--- src/rtl/wdt_pkg.sv ---
// Shared types and default timing for the watchdog reset escalation stage.
package wdt_pkg;

  localparam int unsigned WDT_W                = 4;
  localparam int unsigned GRACE_CYCLES_DEF     = 8;
  localparam int unsigned RST_PULSE_CYCLES_DEF = 4;
  localparam int unsigned HOLDOFF_CYCLES_DEF   = 2;

  typedef enum logic [1:0] {
    IDLE    = 2'd0,
    WARN    = 2'd1,
    RESET   = 2'd2,
    RECOVER = 2'd3
  } wdt_state_e;

endpackage

--- src/rtl/wdt_reset_ctrl_sat_counter.sv ---
// Generic saturating up-counter with async active-low reset.
module wdt_reset_ctrl_sat_counter #(
  parameter int unsigned W = 4
) (
  input  logic         clk,
  input  logic         rst_n,
  input  logic         inc,
  output logic [W-1:0] count
);

  // Count up on inc, holding at all-ones.
  always_ff @(posedge clk or negedge rst_n) begin
    if (!rst_n) begin
      count <= '0;
    end else if (inc && (count != '1)) begin
      count <= count + W'(1);
    end
  end

endmodule

--- src/rtl/wdt_reset_ctrl.sv ---
// Watchdog escalation: warning irq, then timed system reset pulse, then holdoff.
module wdt_reset_ctrl
  import wdt_pkg::*;
#(
  parameter int unsigned GRACE_CYCLES     = GRACE_CYCLES_DEF,
  parameter int unsigned RST_PULSE_CYCLES = RST_PULSE_CYCLES_DEF,
  parameter int unsigned HOLDOFF_CYCLES   = HOLDOFF_CYCLES_DEF,
  parameter int unsigned CNT_W            = 4
) (
  input  logic             clk,
  input  logic             rst_n,
  input  logic             enable,
  input  logic             timeout,
  input  logic             irq_ack,
  input  logic             cause_clr,
  output logic             wdt_restart,
  output logic             irq,
  output logic             sys_rst_n,
  output logic             rst_cause,
  output logic [CNT_W-1:0] reset_count
);

  localparam int unsigned MAX_A    = (GRACE_CYCLES > RST_PULSE_CYCLES) ? GRACE_CYCLES : RST_PULSE_CYCLES;
  localparam int unsigned MAX_LEN  = (MAX_A > HOLDOFF_CYCLES) ? MAX_A : HOLDOFF_CYCLES;
  localparam int unsigned MAX_LOAD = MAX_LEN - 1;
  localparam int unsigned CTR_W    = (MAX_LOAD < 1) ? 1 : $clog2(MAX_LOAD + 1);

  localparam logic [CTR_W-1:0] GRACE_LOAD = CTR_W'(GRACE_CYCLES - 1);
  localparam logic [CTR_W-1:0] PULSE_LOAD = CTR_W'(RST_PULSE_CYCLES - 1);
  localparam logic [CTR_W-1:0] HOLD_LOAD  = CTR_W'(HOLDOFF_CYCLES - 1);

  wdt_state_e       state_q, state_d;
  logic [CTR_W-1:0] ctr_q, ctr_d;
  logic             irq_d, sys_rst_n_d, wdt_restart_d;
  logic             rst_entry;

  // State, shared down-counter and registered outputs.
  always_ff @(posedge clk or negedge rst_n) begin
    if (!rst_n) begin
      state_q     <= IDLE;
      ctr_q       <= '0;
      irq         <= 1'b0;
      sys_rst_n   <= 1'b1;
      wdt_restart <= 1'b1;
    end else begin
      state_q     <= state_d;
      ctr_q       <= ctr_d;
      irq         <= irq_d;
      sys_rst_n   <= sys_rst_n_d;
      wdt_restart <= wdt_restart_d;
    end
  end

  // Next state, counter reload/decrement and next output values.
  always_comb begin
    state_d       = state_q;
    ctr_d         = ctr_q;
    irq_d         = 1'b0;
    sys_rst_n_d   = 1'b1;
    wdt_restart_d = 1'b0;
    rst_entry     = 1'b0;
    case (state_q)
      IDLE: begin
        // timeout is stale while a restart is still propagating to the watchdog
        if (enable && timeout && !wdt_restart) begin
          state_d = WARN;
          ctr_d   = GRACE_LOAD;
          irq_d   = 1'b1;
        end
      end
      WARN: begin
        if (irq_ack) begin
          state_d       = IDLE;
          wdt_restart_d = 1'b1;
        end else if (!enable) begin
          state_d = IDLE;
        end else if (ctr_q == '0) begin
          state_d       = RESET;
          ctr_d         = PULSE_LOAD;
          sys_rst_n_d   = 1'b0;
          wdt_restart_d = 1'b1;
          rst_entry     = 1'b1;
        end else begin
          ctr_d = ctr_q - CTR_W'(1);
          irq_d = 1'b1;
        end
      end
      RESET: begin
        wdt_restart_d = 1'b1;
        if (ctr_q == '0) begin
          state_d = RECOVER;
          ctr_d   = HOLD_LOAD;
        end else begin
          ctr_d       = ctr_q - CTR_W'(1);
          sys_rst_n_d = 1'b0;
        end
      end
      RECOVER: begin
        if (ctr_q == '0) begin
          state_d = IDLE;
        end else begin
          ctr_d         = ctr_q - CTR_W'(1);
          wdt_restart_d = 1'b1;
        end
      end
      default: begin
        state_d = IDLE;
      end
    endcase
  end

  // Sticky cause flag; a reset entry beats a simultaneous clear.
  always_ff @(posedge clk or negedge rst_n) begin
    if (!rst_n) begin
      rst_cause <= 1'b0;
    end else if (rst_entry) begin
      rst_cause <= 1'b1;
    end else if (cause_clr) begin
      rst_cause <= 1'b0;
    end
  end

  wdt_reset_ctrl_sat_counter #(
    .W(CNT_W)
  ) u_reset_count (
    .clk  (clk),
    .rst_n(rst_n),
    .inc  (rst_entry),
    .count(reset_count)
  );

endmodule

--- config.mk ---
export PLATFORM = ihp-sg13g2
export DESIGN_NAME = wdt_reset_ctrl
export DESIGN_NICKNAME = d
export VERILOG_FILES = /design/src/rtl/wdt_pkg.sv /design/src/rtl/wdt_reset_ctrl_sat_counter.sv /design/src/rtl/wdt_reset_ctrl.sv
export SDC_FILE = /design/constraint.sdc
export NUM_CORES = 1
export LEC_CHECK = 0
export ABC_AREA = 1
export BUFFER_PORTS_ARGS = -buffer_cell sg13g2_buf_4
export CAP_MARGIN = 20
export CELL_PAD_IN_SITES_DETAIL_PLACEMENT = 1
export CELL_PAD_IN_SITES_GLOBAL_PLACEMENT = 1
export CORE_AREA = 20 20 83 86
export DETAILED_ROUTE_END_ITERATION = 10
export DIE_AREA = 0 0 103 106
export PLACE_DENSITY_LB_ADDON = 0.12
export SKIP_CTS_REPAIR_TIMING = 1
export SLEW_MARGIN = 20
export SYNTH_ARGS = -nofsm -noshare
export SYNTH_HDL_FRONTEND = slang
export SYNTH_SLANG_ARGS = --single-unit
--- constraint.sdc ---
create_clock -name clk -period 0.9 [get_ports clk]
set_input_delay 0.045 -clock clk [delete_from_list [all_inputs] [get_ports clk]]
set_output_delay 0.045 -clock clk [all_outputs]
set_load 0.02 [all_outputs]
-- Word level (Yosys, flattened, before mapping)
Cells that the tools add are included.
- register bits after elaboration: 13
- output and inout bits: 8
- logic and storage cells: 59
- $add $sub $neg: 2
- equal/unequal tests: 11
- multiplexer cells: 30
- reduce and logical (&&, ||, !) cells: 9
- operators by type and width (cell ; count):
    2-to-1 mux 3 bit ; 6
    2-to-1 mux 1 bit ; 13
    2-to-1 mux 2 bit ; 6
    inequality test 2 bit, second input constant ; 6
    case mux 3 bit (4 select lines) ; 1
    inequality test 4 bit, second input constant ; 2
    case mux 2 bit (4 select lines) ; 1
    AND reduction 4 bit ; 2
    adder 4 x 1 -> 4 bit, second input constant ; 1
    == test 2 bit, second input constant ; 2
    case mux 1 bit (2 select lines) ; 2
    logical AND 1 bit ; 3
    logical NOT 3 bit ; 1
    case mux 1 bit (3 select lines) ; 1
    subtractor 3 x 1 -> 3 bit, second input constant ; 1
    == test 2 x 1 -> 1 bit, second input constant ; 1
    logical NOT 2 bit ; 1
    nonzero test 2 bit ; 1
    logical NOT 1 bit ; 1

-- Depth between registers and ports, before layout
Gate-level depths: netlist of run 1.
- depth after elaboration: 6
- mapped depth: 7
- gate-level depth less buffers: 7

-- By module
Synthesis of run 1 repeated with hierarchy kept, for this count alone.
- cell total of the unflattened synthesis: 99
- area total of the unflattened synthesis: 1344.5 sq um
- by module, submodules not included (module ; times used ; cells an instance ; area an instance (sq um) ; seq. area each (sq um)):
    wdt_reset_ctrl ; 1 ; 71 ; 954.4 ; 440.9
    wdt_reset_ctrl_sat_counter ; 1 ; 28 ; 390.1 ; 196.0

-- Least setup slack after synthesis of run 1
Ideal clock, no wire load.
- kind: reg2reg
- from: reg state_q[0]
- to: reg u_reset_count.count[0]
- library setup time: 0.126 ns
- arrival: 0.657 ns
- data required time: 0.774 ns
- path slack: 0.118 ns
- cell stages (with the launch flop): 7
- clock period less this slack: 0.782 ns
- cell sequence: dfrbpq_1 > inv_4 > nor2_2 > nand2_2 > nor2_2 > nand2_2 > xnor2_1
- cells in the longest elaborated chain, start to end: 3
- ends and longest elaborated chain (element ; line ; RTL):
    from (decl) ; wdt_reset_ctrl.sv:32 ; wdt_state_e state_q, state_d;
    from (signal assigned) ; wdt_reset_ctrl.sv:46 ; state_q <= state_d;
    == test 2 x 1 -> 1 bit ; wdt_reset_ctrl.sv:62 ; case (state_q)
    2-to-1 mux 1 bit ; wdt_reset_ctrl.sv:62 ;
    logical AND 1 bit ; wdt_reset_ctrl_sat_counter.sv:15 ; end else if (inc && (count != '1)) begin
    to (signal assigned) ; wdt_reset_ctrl_sat_counter.sv:16 ; count <= count + W'(1);
    to (decl) ; wdt_reset_ctrl_sat_counter.sv:8 ; output logic [W-1:0] count
Every way passes these cells.
A chain may end at the register's enable or synchronous reset.

-- Final worst setup path of run 1
- from: reg state_q[0]
- to: reg u_reset_count.count[2]
The elaborated chain is that of the path after synthesis.

==> flow_summary.yaml, run 1 <==
worst_hold_path:
  hold_class: "primary input to flip-flop"
cts:
  cts_buffers: 3
  htree_levels: 1
  clockBufferDepth: 2
  cts.clk_slew.worst_paths_ns: 0.07
  cts_sinks: 13
  cts_tree: "done"
  clk_latency_ns: 0.17
  cts-root-buf: "buf_2"
routing:
  drcViolationCount: 0
  avgViaCountPerCell: 5.17
  drtPass1Iterations: 3
  via_count: 595
  postRouteAntennaNets: 0
  wire_per_inst_um: 19.6
  drtIter0Drc: 27
  drt-total-wl_um: 2260
setup_path:
  reg2reg_slack_ns: 0.05
  cp_num_buf_inv: 1
  critPathSlowestCell: "dfrbpq_2"
  critPathCapture: "u_reset_count.count[2]$_DFFE_PN0P_"
  crit_chain: "inv_4, nor2_2, nand2_2, nor2_2, nand2_2, o21ai_1"
  critPathMaxFanout: 5
  worst_ep_required_time_ns: 0.94
  rr_endpoint: "u_reset_count.count[2]$_DFFE_PN0P_"
  startpoint: "state_q[0]$_DFFE_PN0P_"
  cp.depth: 6
  r2r-start: "state_q[0]$_DFFE_PN0P_"
  worstSetupPathType: "flip-flop to flip-flop"
  cp_top_family: "simple AND/OR/NAND/NOR gates"
  startpoint_type: "flip-flop"
  critPathMaxStageDelay_ns: 0.24
  critPathCaptureType: "flip-flop"
  reg2reg_depth: 6
  worstPathArrival_ns: 0.89
finish:
  area_growth_pct: 25.2
  drive_gt1_share_pct: 26.1
  final_nets: 122
  multi_input_comb_area_um2: 564
  nFillCells: 282
  antenna_cells: 0
  seq_area_um2: 642
  fin_cells: 115
timing:
  period_needed_ns: 0.846
  skew_ns: 0.00419
  post-route-period-util_pct: 94.0
  hold_viol_final: 0
  max_freq_mhz: 1180
  setup_viol: 0
  drv_slew: 0
  drv_fanout: 0
  max_slew.worst_pin.slew_ns: 0.163
  rsz0062_at_grt: "yes"
  slew_headroom_pct: 93.5
synth:
  ys.warnings.count: 1
  ys_types: 15
  yosys.area_share.simple_pct: 30.8
  avgSynthCellArea_um2: 14.5
  synth-seq-cells: 13
  synthXorXnorAreaFrac_pct: 3.45
  synth-compound-area-share_pct: 9.64
  syn_inst: 87
  syn_nets: 93
  syn_area_um2: 1260
  muxShareOfSynthArea_pct: 0
  synth_comb_area_leader: "simple AND/OR/NAND/NOR gates"
  yosysSeqAreaShare_pct: 50.5
floorplanning:
  num_io_pins: 14
  core_um2: 3770
  dieArea_um2: 10900
  rows: 16
  taps: 0
  die_y_um: 106
  die_w_um: 103
  start_util_pct: 33.4
power:
  ir_worst_vdd_mv: 4.96
  p_leak_nw: 133
  power.density_nw_per_um2: 1430
  power.total_mw: 2.26
global_route:
  grt_pass1_vias: 664
  grt_use_total_pct: 3.09
  grt_pass1_wl_um: 3740
  grt_max_degree: 9
  antenna_found_initial: 0
  gr-total-overflow: 0
place:
  gp_congestion: 0.488
  dpl.cell_count: 106
  portBuffers: 13
  hpwl_um: 1860
flow_run:
  maxCapViolCount: 0
outcome:
  status: "finished, final reports clean"
synth_stat cells (all sizes together):
| library cell | n | area share, % |
|---|---|---|
| nor2 | 7 | 5.2 |
| nand2 | 26 | 16 |
| a21oi | 4 | 2.9 |
| nor3 | 1 | 0.72 |
| xnor2 | 3 | 3.5 |
| a21o | 1 | 1.0 |
| nand3 | 8 | 5.8 |
| nand2b | 1 | 1.2 |
| o21ai | 8 | 5.8 |
| inv | 12 | 5.6 |
| nor2b | 3 | 2.2 |
| dfrbpq | 13 | 51 |
flip-flops by register name, indices dropped and copies added, names as in the netlist:
register and cells:
u_reset_count.count 4, ctr_q 3, state_q 2, irq 1
rst_cause 1, sys_rst_n 1, wdt_restart 1
stage by stage:
stage	hold WS [ns]	setup slack (ns)	setup TNS, ns	utilization, %	instance area (um^2)
finish	0.0307	0.0541	0	41.8	1580
global route	0.0227	-0.0328	-0.116	41.8	1580
CTS	0.0302	-0.0250	-0.0323	40.4	1530
detailed placement	0.211	0.00319	0	39.6	1490
global placement	0.201	0.0449	0	39.6	1490
floorplan	0.126	0.118	0	-	1260
power breakdown:
group | total (mW) | switching [mW] | internal [mW]
clock | 0.180 | 0.109 | 0.0702
combinational | 0.867 | 0.478 | 0.389
sequential | 1.21 | 0.117 | 1.09
layout make-up:
type / instances / share of cell area, %
Sequential cell: 13 / 40.7
Multi-Input combinational cell: 62 / 35.7
Timing Repair Buffer: 24 / 17.0
Inverter: 12 / 4.48
Clock buffer: 3 / 1.72
Clock inverter: 1 / 0.345
kinds of logic after synthesis:
group,count (synthesis)
AND/OR/NAND/NOR,46
AO/OA/AOI/OAI,13
flip-flops,13
buffers and inverters,12
XOR/XNOR,3
metal layers:
metal	wire length, um	GRT usage [%]	vias up
Metal5	0	0	-
Metal4	0	0	0
Metal3	986	5.33	0
Metal2	1270	7.31	255
Metal1	-	-	340
placed cells by master (no fill, tap or decap):
cell type	instances
buf_4	13
xnor2_1	3
buf_2	3
nor2_1	3
nand3_1	8
nor2b_1	2
dfrbpq_2	3
o21ai_1	8
inv_1	12
buf_1	11
nand2_1	23
a21oi_1	4
a21o_1	1
nor3_2	1
nor2_2	4
dfrbpq_1	10
inv_4	1
nor2b_2	1
nand2b_2	1
nand2_2	3
how the worst min path moves through the flow:
| stage | start | endpoint | slack (ns) | depth (start not counted) |
|---|---|---|---|---|
| after CTS | cause_clr | rst_cause$_DFFE_PN0P_ | 0.03 | 2 |
| after floorplan | cause_clr | rst_cause$_DFFE_PN0P_ | 0.13 | 1 |
| after global placement | cause_clr | rst_cause$_DFFE_PN0P_ | 0.20 | 2 |
| final | cause_clr | rst_cause$_DFFE_PN0P_ | 0.03 | 2 |
| after detailed placement | cause_clr | rst_cause$_DFFE_PN0P_ | 0.21 | 2 |
| after global routing | cause_clr | rst_cause$_DFFE_PN0P_ | 0.02 | 2 |
(Power assumes the default switching activity.)
==> run 2, diff against run 1 <==
Settings changed: CELL_PAD_IN_SITES_DETAIL_PLACEMENT 1 to 0, CELL_PAD_IN_SITES_GLOBAL_PLACEMENT 1 to 2.
==> flow_summary.yaml, run 2 (synthesized netlist as in run 1, its figures left out) <==
setup_path:
  reg2reg_depth: 7
  worstSetupPathType: "flip-flop to flip-flop"
  critPathCaptureType: "flip-flop"
  crit_chain: "inv_4, nor2_2, buf_1, nand3_1, buf_2, nand3_1, nand2_1"
  critPathMostFrequentCell: "nand3_1"
  critPathMaxFanout: 5
  rr_endpoint: "state_q[1]$_DFFE_PN0P_"
  reg2reg_slack_ns: 0.03
  startpoint_type: "flip-flop"
  worstPathArrival_ns: 0.93
  worst_ep_required_time_ns: 0.96
  critPathCapture: "state_q[1]$_DFFE_PN0P_"
  critPathMaxStageDelay_ns: 0.23
  critPathSlowestCell: "dfrbpq_2"
  r2r-start: "state_q[0]$_DFFE_PN0P_"
  startpoint: "state_q[0]$_DFFE_PN0P_"
power:
  ir_worst_vdd_mv: 15.2
  swShare_pct: 31.2
  power.total_mw: 2.28
  combPwrFrac_pct: 39.5
  p_sw_uw: 712
  power.density_nw_per_um2: 1410
  intPower_mw: 1.57
  clkPwrFrac_pct: 7.9
  seqPwrFrac_pct: 52.6
  p_leak_nw: 141
timing:
  period_needed_ns: 0.867
  rsz0062_at_grt: "yes"
  slew_headroom_pct: 93.8
  post-route-period-util_pct: 96.3
  setup_viol: 0
  hold-worst-slack_ns: 0.0299
  skew_ns: 0.00154
  max_slew.worst_pin.slew_ns: 0.155
  max_freq_mhz: 1150
  drv_fanout: 0
  drv_slew: 0
  hold_viol_final: 0
  setup_slack_ns: 0.0335
place:
  pre_cts_slack_ns: 0.00863
  gp_congestion: 0.485
  portBuffers: 13
  hpwl_um: 1830
  dpl.cell_count: 106
  place_area_um2: 1500
floorplanning:
  core_um2: 3770
  rows: 16
  die_w_um: 103
  dieArea_um2: 10900
  die_y_um: 106
  num_io_pins: 14
  start_util_pct: 33.4
  taps: 0
worst_hold_path:
  hold_class: "primary input to flip-flop"
finish:
  area_growth_pct: 27.9
  final_cell_mix: "nand2_1, buf_1, buf_4, inv_1, dfrbpq_1"
  fin_area_um2: 1610
  top_register: "u_reset_count.count"
  antenna_cells: 0
  largest_reg_flops: 4
  final_nets: 128
  nFillCells: 255
  mostFrequentLayoutCell: "nand2_1"
  fin_cells: 121
  drive_gt1_share_pct: 24.0
  reg_top3: "u_reset_count.count: 4 flops, ctr_q: 3 flops, state_q: 2 flops"
global_route:
  antenna_found_initial: 0
  grt_pass1_vias: 621
  grt_use_total_pct: 2.95
  gr-total-overflow: 0
  grt_max_degree: 9
  grt_pass1_wl_um: 3490
routing:
  postRouteAntennaNets: 0
  via_count: 629
  avgViaCountPerCell: 5.20
  drtPass1Iterations: 4
  wl_metal3_um: 1040
  drtIter0Drc: 19
  drt-total-wl_um: 2310
  top_layer: "Metal4"
  drt-metal2-wl_um: 1250
  drcViolationCount: 0
  wl_metal4_um: 10
  wire_per_inst_um: 19.0
cts:
  cts_tree: "done"
  clk_latency_ns: 0.17
  cts-root-buf: "buf_2"
  cts_buffers: 3
  cts_sinks: 13
  cts.clk_slew.worst_paths_ns: 0.07
  clockBufferDepth: 2
  htree_levels: 1
flow_run:
  maxCapViolCount: 0
outcome:
  status: "finished, final reports clean"
[run 2: cell types whose count changed in the layout (fill, tap and decap cells not counted)]
| cell | previous run | this run |
|---|---|---|
| dfrbpq_1 | 10 | 11 |
| buf_1 | 11 | 15 |
| buf_2 | 3 | 5 |
| nor2b_1 | 2 | 3 |
| dfrbpq_2 | 3 | 2 |
| nor2b_2 | 1 | 0 |
| nor3_2 | 1 | 0 |
| nor3_1 | 0 | 1 |
[run 2: worst max-delay path, delay by kind of cell, from the launching register on]
kind                   cells  cell delay, ns
buffers and inverters      3            0.24
flip-flops                 1            0.23
AND/OR/NAND/NOR            4            0.28
[run 2: layer usage]
| layer | global-route usage [%] | up-vias |
|---|---|---|
| Metal2 | 6.94 | 272 |
| Metal4 | 0 | 0 |
| Metal5 | 0 | - |
| Metal3 | 5.10 | 4 |
| Metal1 | - | 353 |
[run 2: worst min-delay path by stage]
stage              start               endpoint  cells after the start
2_1_floorplan  cause_clr  rst_cause$_DFFE_PN0P_                      1
3_3_place_gp   cause_clr  rst_cause$_DFFE_PN0P_                      2
3_5_place_dp   cause_clr  rst_cause$_DFFE_PN0P_                      2
4_1_cts        cause_clr  rst_cause$_DFFE_PN0P_                      2
5_1_grt        cause_clr  rst_cause$_DFFE_PN0P_                      2
6_report       cause_clr  rst_cause$_DFFE_PN0P_                      2
[run 2: power groups by stage]
stage                     Sequential [mW]  Clock (mW)  Combinational [mW]
after global placement               1.21           0               0.841
final                                1.20       0.180               0.900
after detailed placement             1.21           0               0.828
after CTS                            1.19       0.187               0.832
after global routing                 1.22       0.207                1.00
after floorplan                      1.23           0               0.503
[run 2: cell type report]
class                   instances  area (um^2)  area share (%)
inverters                      12         70.8            4.39
repair buffers                 30          316            19.6
clock inverters                 1         5.44           0.337
clock buffers                   3         27.2            1.69
multi-input cells              62          553            34.3
flip-flops and latches         13          640            39.7
[run 2: per-stage QoR]
| stage | setup TNS, ns | util, % |
|---|---|---|
| final | 0 | 42.7 |
| after global routing | -0.104 | 42.7 |
| after CTS | -0.0315 | 40.5 |
| after detailed placement | 0 | 39.6 |
| after global placement | 0 | 39.6 |
| after floorplan | 0 | - |
==> run 3, diff against run 2 <==
Settings changed: CELL_PAD_IN_SITES_DETAIL_PLACEMENT 0 to 2.
==> flow_summary.yaml, run 3 (synthesized netlist as in run 1, its figures left out) <==
outcome:
  status: "finished, final reports clean"
power:
  ir_worst_vdd_mv: 11.2
  p_leak_nw: 137
  power.density_nw_per_um2: 1490
  power.total_mw: 2.48
global_route:
  grt_pass1_vias: 654
  grt_use_total_pct: 3.67
  grt_max_degree: 9
  grt_pass1_wl_um: 4270
  antenna_found_initial: 0
  gr-total-overflow: 0
floorplanning:
  core_um2: 3770
  num_io_pins: 14
  taps: 0
  dieArea_um2: 10900
  die_w_um: 103
  rows: 16
  die_y_um: 106
  start_util_pct: 33.4
timing:
  slew_headroom_pct: 91.9
  setup_viol: 0
  max_freq_mhz: 1120
  drv_fanout: 0
  skew_ns: 0.00221
  hold-worst-slack_ns: 0.0135
  drv_slew: 0
  max_slew.worst_pin.slew_ns: 0.204
  period_needed_ns: 0.893
  rsz0062_at_grt: "yes"
  hold_viol_final: 0
  post-route-period-util_pct: 99.2
setup_path:
  worstPathArrival_ns: 0.96
  worstSetupPathType: "flip-flop to flip-flop"
  startpoint_type: "flip-flop"
  critPathCaptureType: "flip-flop"
  critPathMaxFanout: 4
  worst_ep_required_time_ns: 0.97
finish:
  drive_gt1_share_pct: 32.5
  mostFrequentLayoutCell: "nand2_1"
  top_register: "u_reset_count.count"
  multi_input_comb_area_um2: 582
  final_nets: 130
  area_growth_pct: 32.4
  nFillCells: 264
  final_cell_mix: "nand2_1, buf_1, buf_4, inv_1, dfrbpq_1"
  fin_util_pct: 44.2
  largest_reg_flops: 4
  fin_cells: 123
  antenna_cells: 0
  reg_top3: "u_reset_count.count: 4 flops, ctr_q: 3 flops, state_q: 2 flops"
  seq_area_um2: 644
routing:
  drtIter0Drc: 25
  via_count: 635
  avgViaCountPerCell: 5.16
  drt-total-wl_um: 2950
  drtPass1Iterations: 3
  postRouteAntennaNets: 0
  drcViolationCount: 0
  wire_per_inst_um: 24.0
place:
  portBuffers: 13
  hpwl_um: 2260
  gp_congestion: 0.485
  dpl.cell_count: 106
cts:
  cts_sinks: 13
  cts.clk_slew.worst_paths_ns: 0.08
  htree_levels: 1
  clockBufferDepth: 2
  cts_tree: "done"
  cts-root-buf: "buf_2"
  clk_latency_ns: 0.18
  cts_buffers: 3
worst_hold_path:
  hold_class: "primary input to flip-flop"
flow_run:
  maxCapViolCount: 0
==> run 3: changes by cell type in the layout (fill, tap and decap cells not counted), sizes merged <==
cell  before  now
buf       33   35
==> run 3: final timing paths <==
| path | endpoint | start | depth (start not counted) | slack (ns) |
|---|---|---|---|---|
| setup / recovery | state_q[0]$_DFFE_PN0P_ | state_q[0]$_DFFE_PN0P_ | 6 | 0.007 |
| hold / removal | rst_cause$_DFFE_PN0P_ | cause_clr | 2 | 0.01 |
| setup reg to reg | state_q[0]$_DFFE_PN0P_ | state_q[0]$_DFFE_PN0P_ | 6 | 0.007 |
| hold reg to reg | rst_cause$_DFFE_PN0P_ | rst_cause$_DFFE_PN0P_ | 2 | 0.31 |
| max in group asynchronous | ctr_q[0]$_DFFE_PN0P_ | rst_n | 2 | 0.64 |
| min in group asynchronous | u_reset_count.count[3]$_DFFE_PN0P_ | rst_n | 1 | 0.06 |
==> run 3: report_power, final <==
| part | switching, mW | total (mW) | internal, mW |
|---|---|---|---|
| Sequential | 0.130 | 1.23 | 1.10 |
| Clock | 0.121 | 0.191 | 0.0705 |
| Combinational | 0.585 | 1.07 | 0.482 |
==> run 3: routing by layer <==
metal   wire length, um  up-vias  GRT usage (%)  share of wire [%]
Metal4                8        0              0               0.27
Metal2             1770      278           9.79                 60
Metal3             1170        2           5.53                 40
Metal1                -      355              -                  -
Metal5                0        -              0                  0
==> run 3: area by class of cell <==
class                           instances  area share [%]
Inverter                               12            4.24
Clock buffer                            3            1.63
Multi-Input combinational cell         62            34.9
Sequential cell                        13            38.6
Clock inverter                          1           0.326
Timing Repair Buffer                   32            20.3
==> run 3: through the flow <==
step           cell area, um^2  setup slack (ns)  setup TNS [ns]
3_3_place_gp              1500            0.0142               0
2_1_floorplan             1260             0.118               0
3_5_place_dp              1500           -0.0310         -0.0663
4_1_cts                   1530           -0.0657          -0.195
6_report                  1670           0.00681               0
5_1_grt                   1670           -0.0508          -0.176
==> run 3: worst max-delay path: stages (launching register included) <==
cell	delay, ns
dfrbpq_2	0.23
inv_4	0.04
nor2_2	0.10
nand3_1	0.22
nand2_1	0.09
nand2_1	0.07
nand2_1	0.05
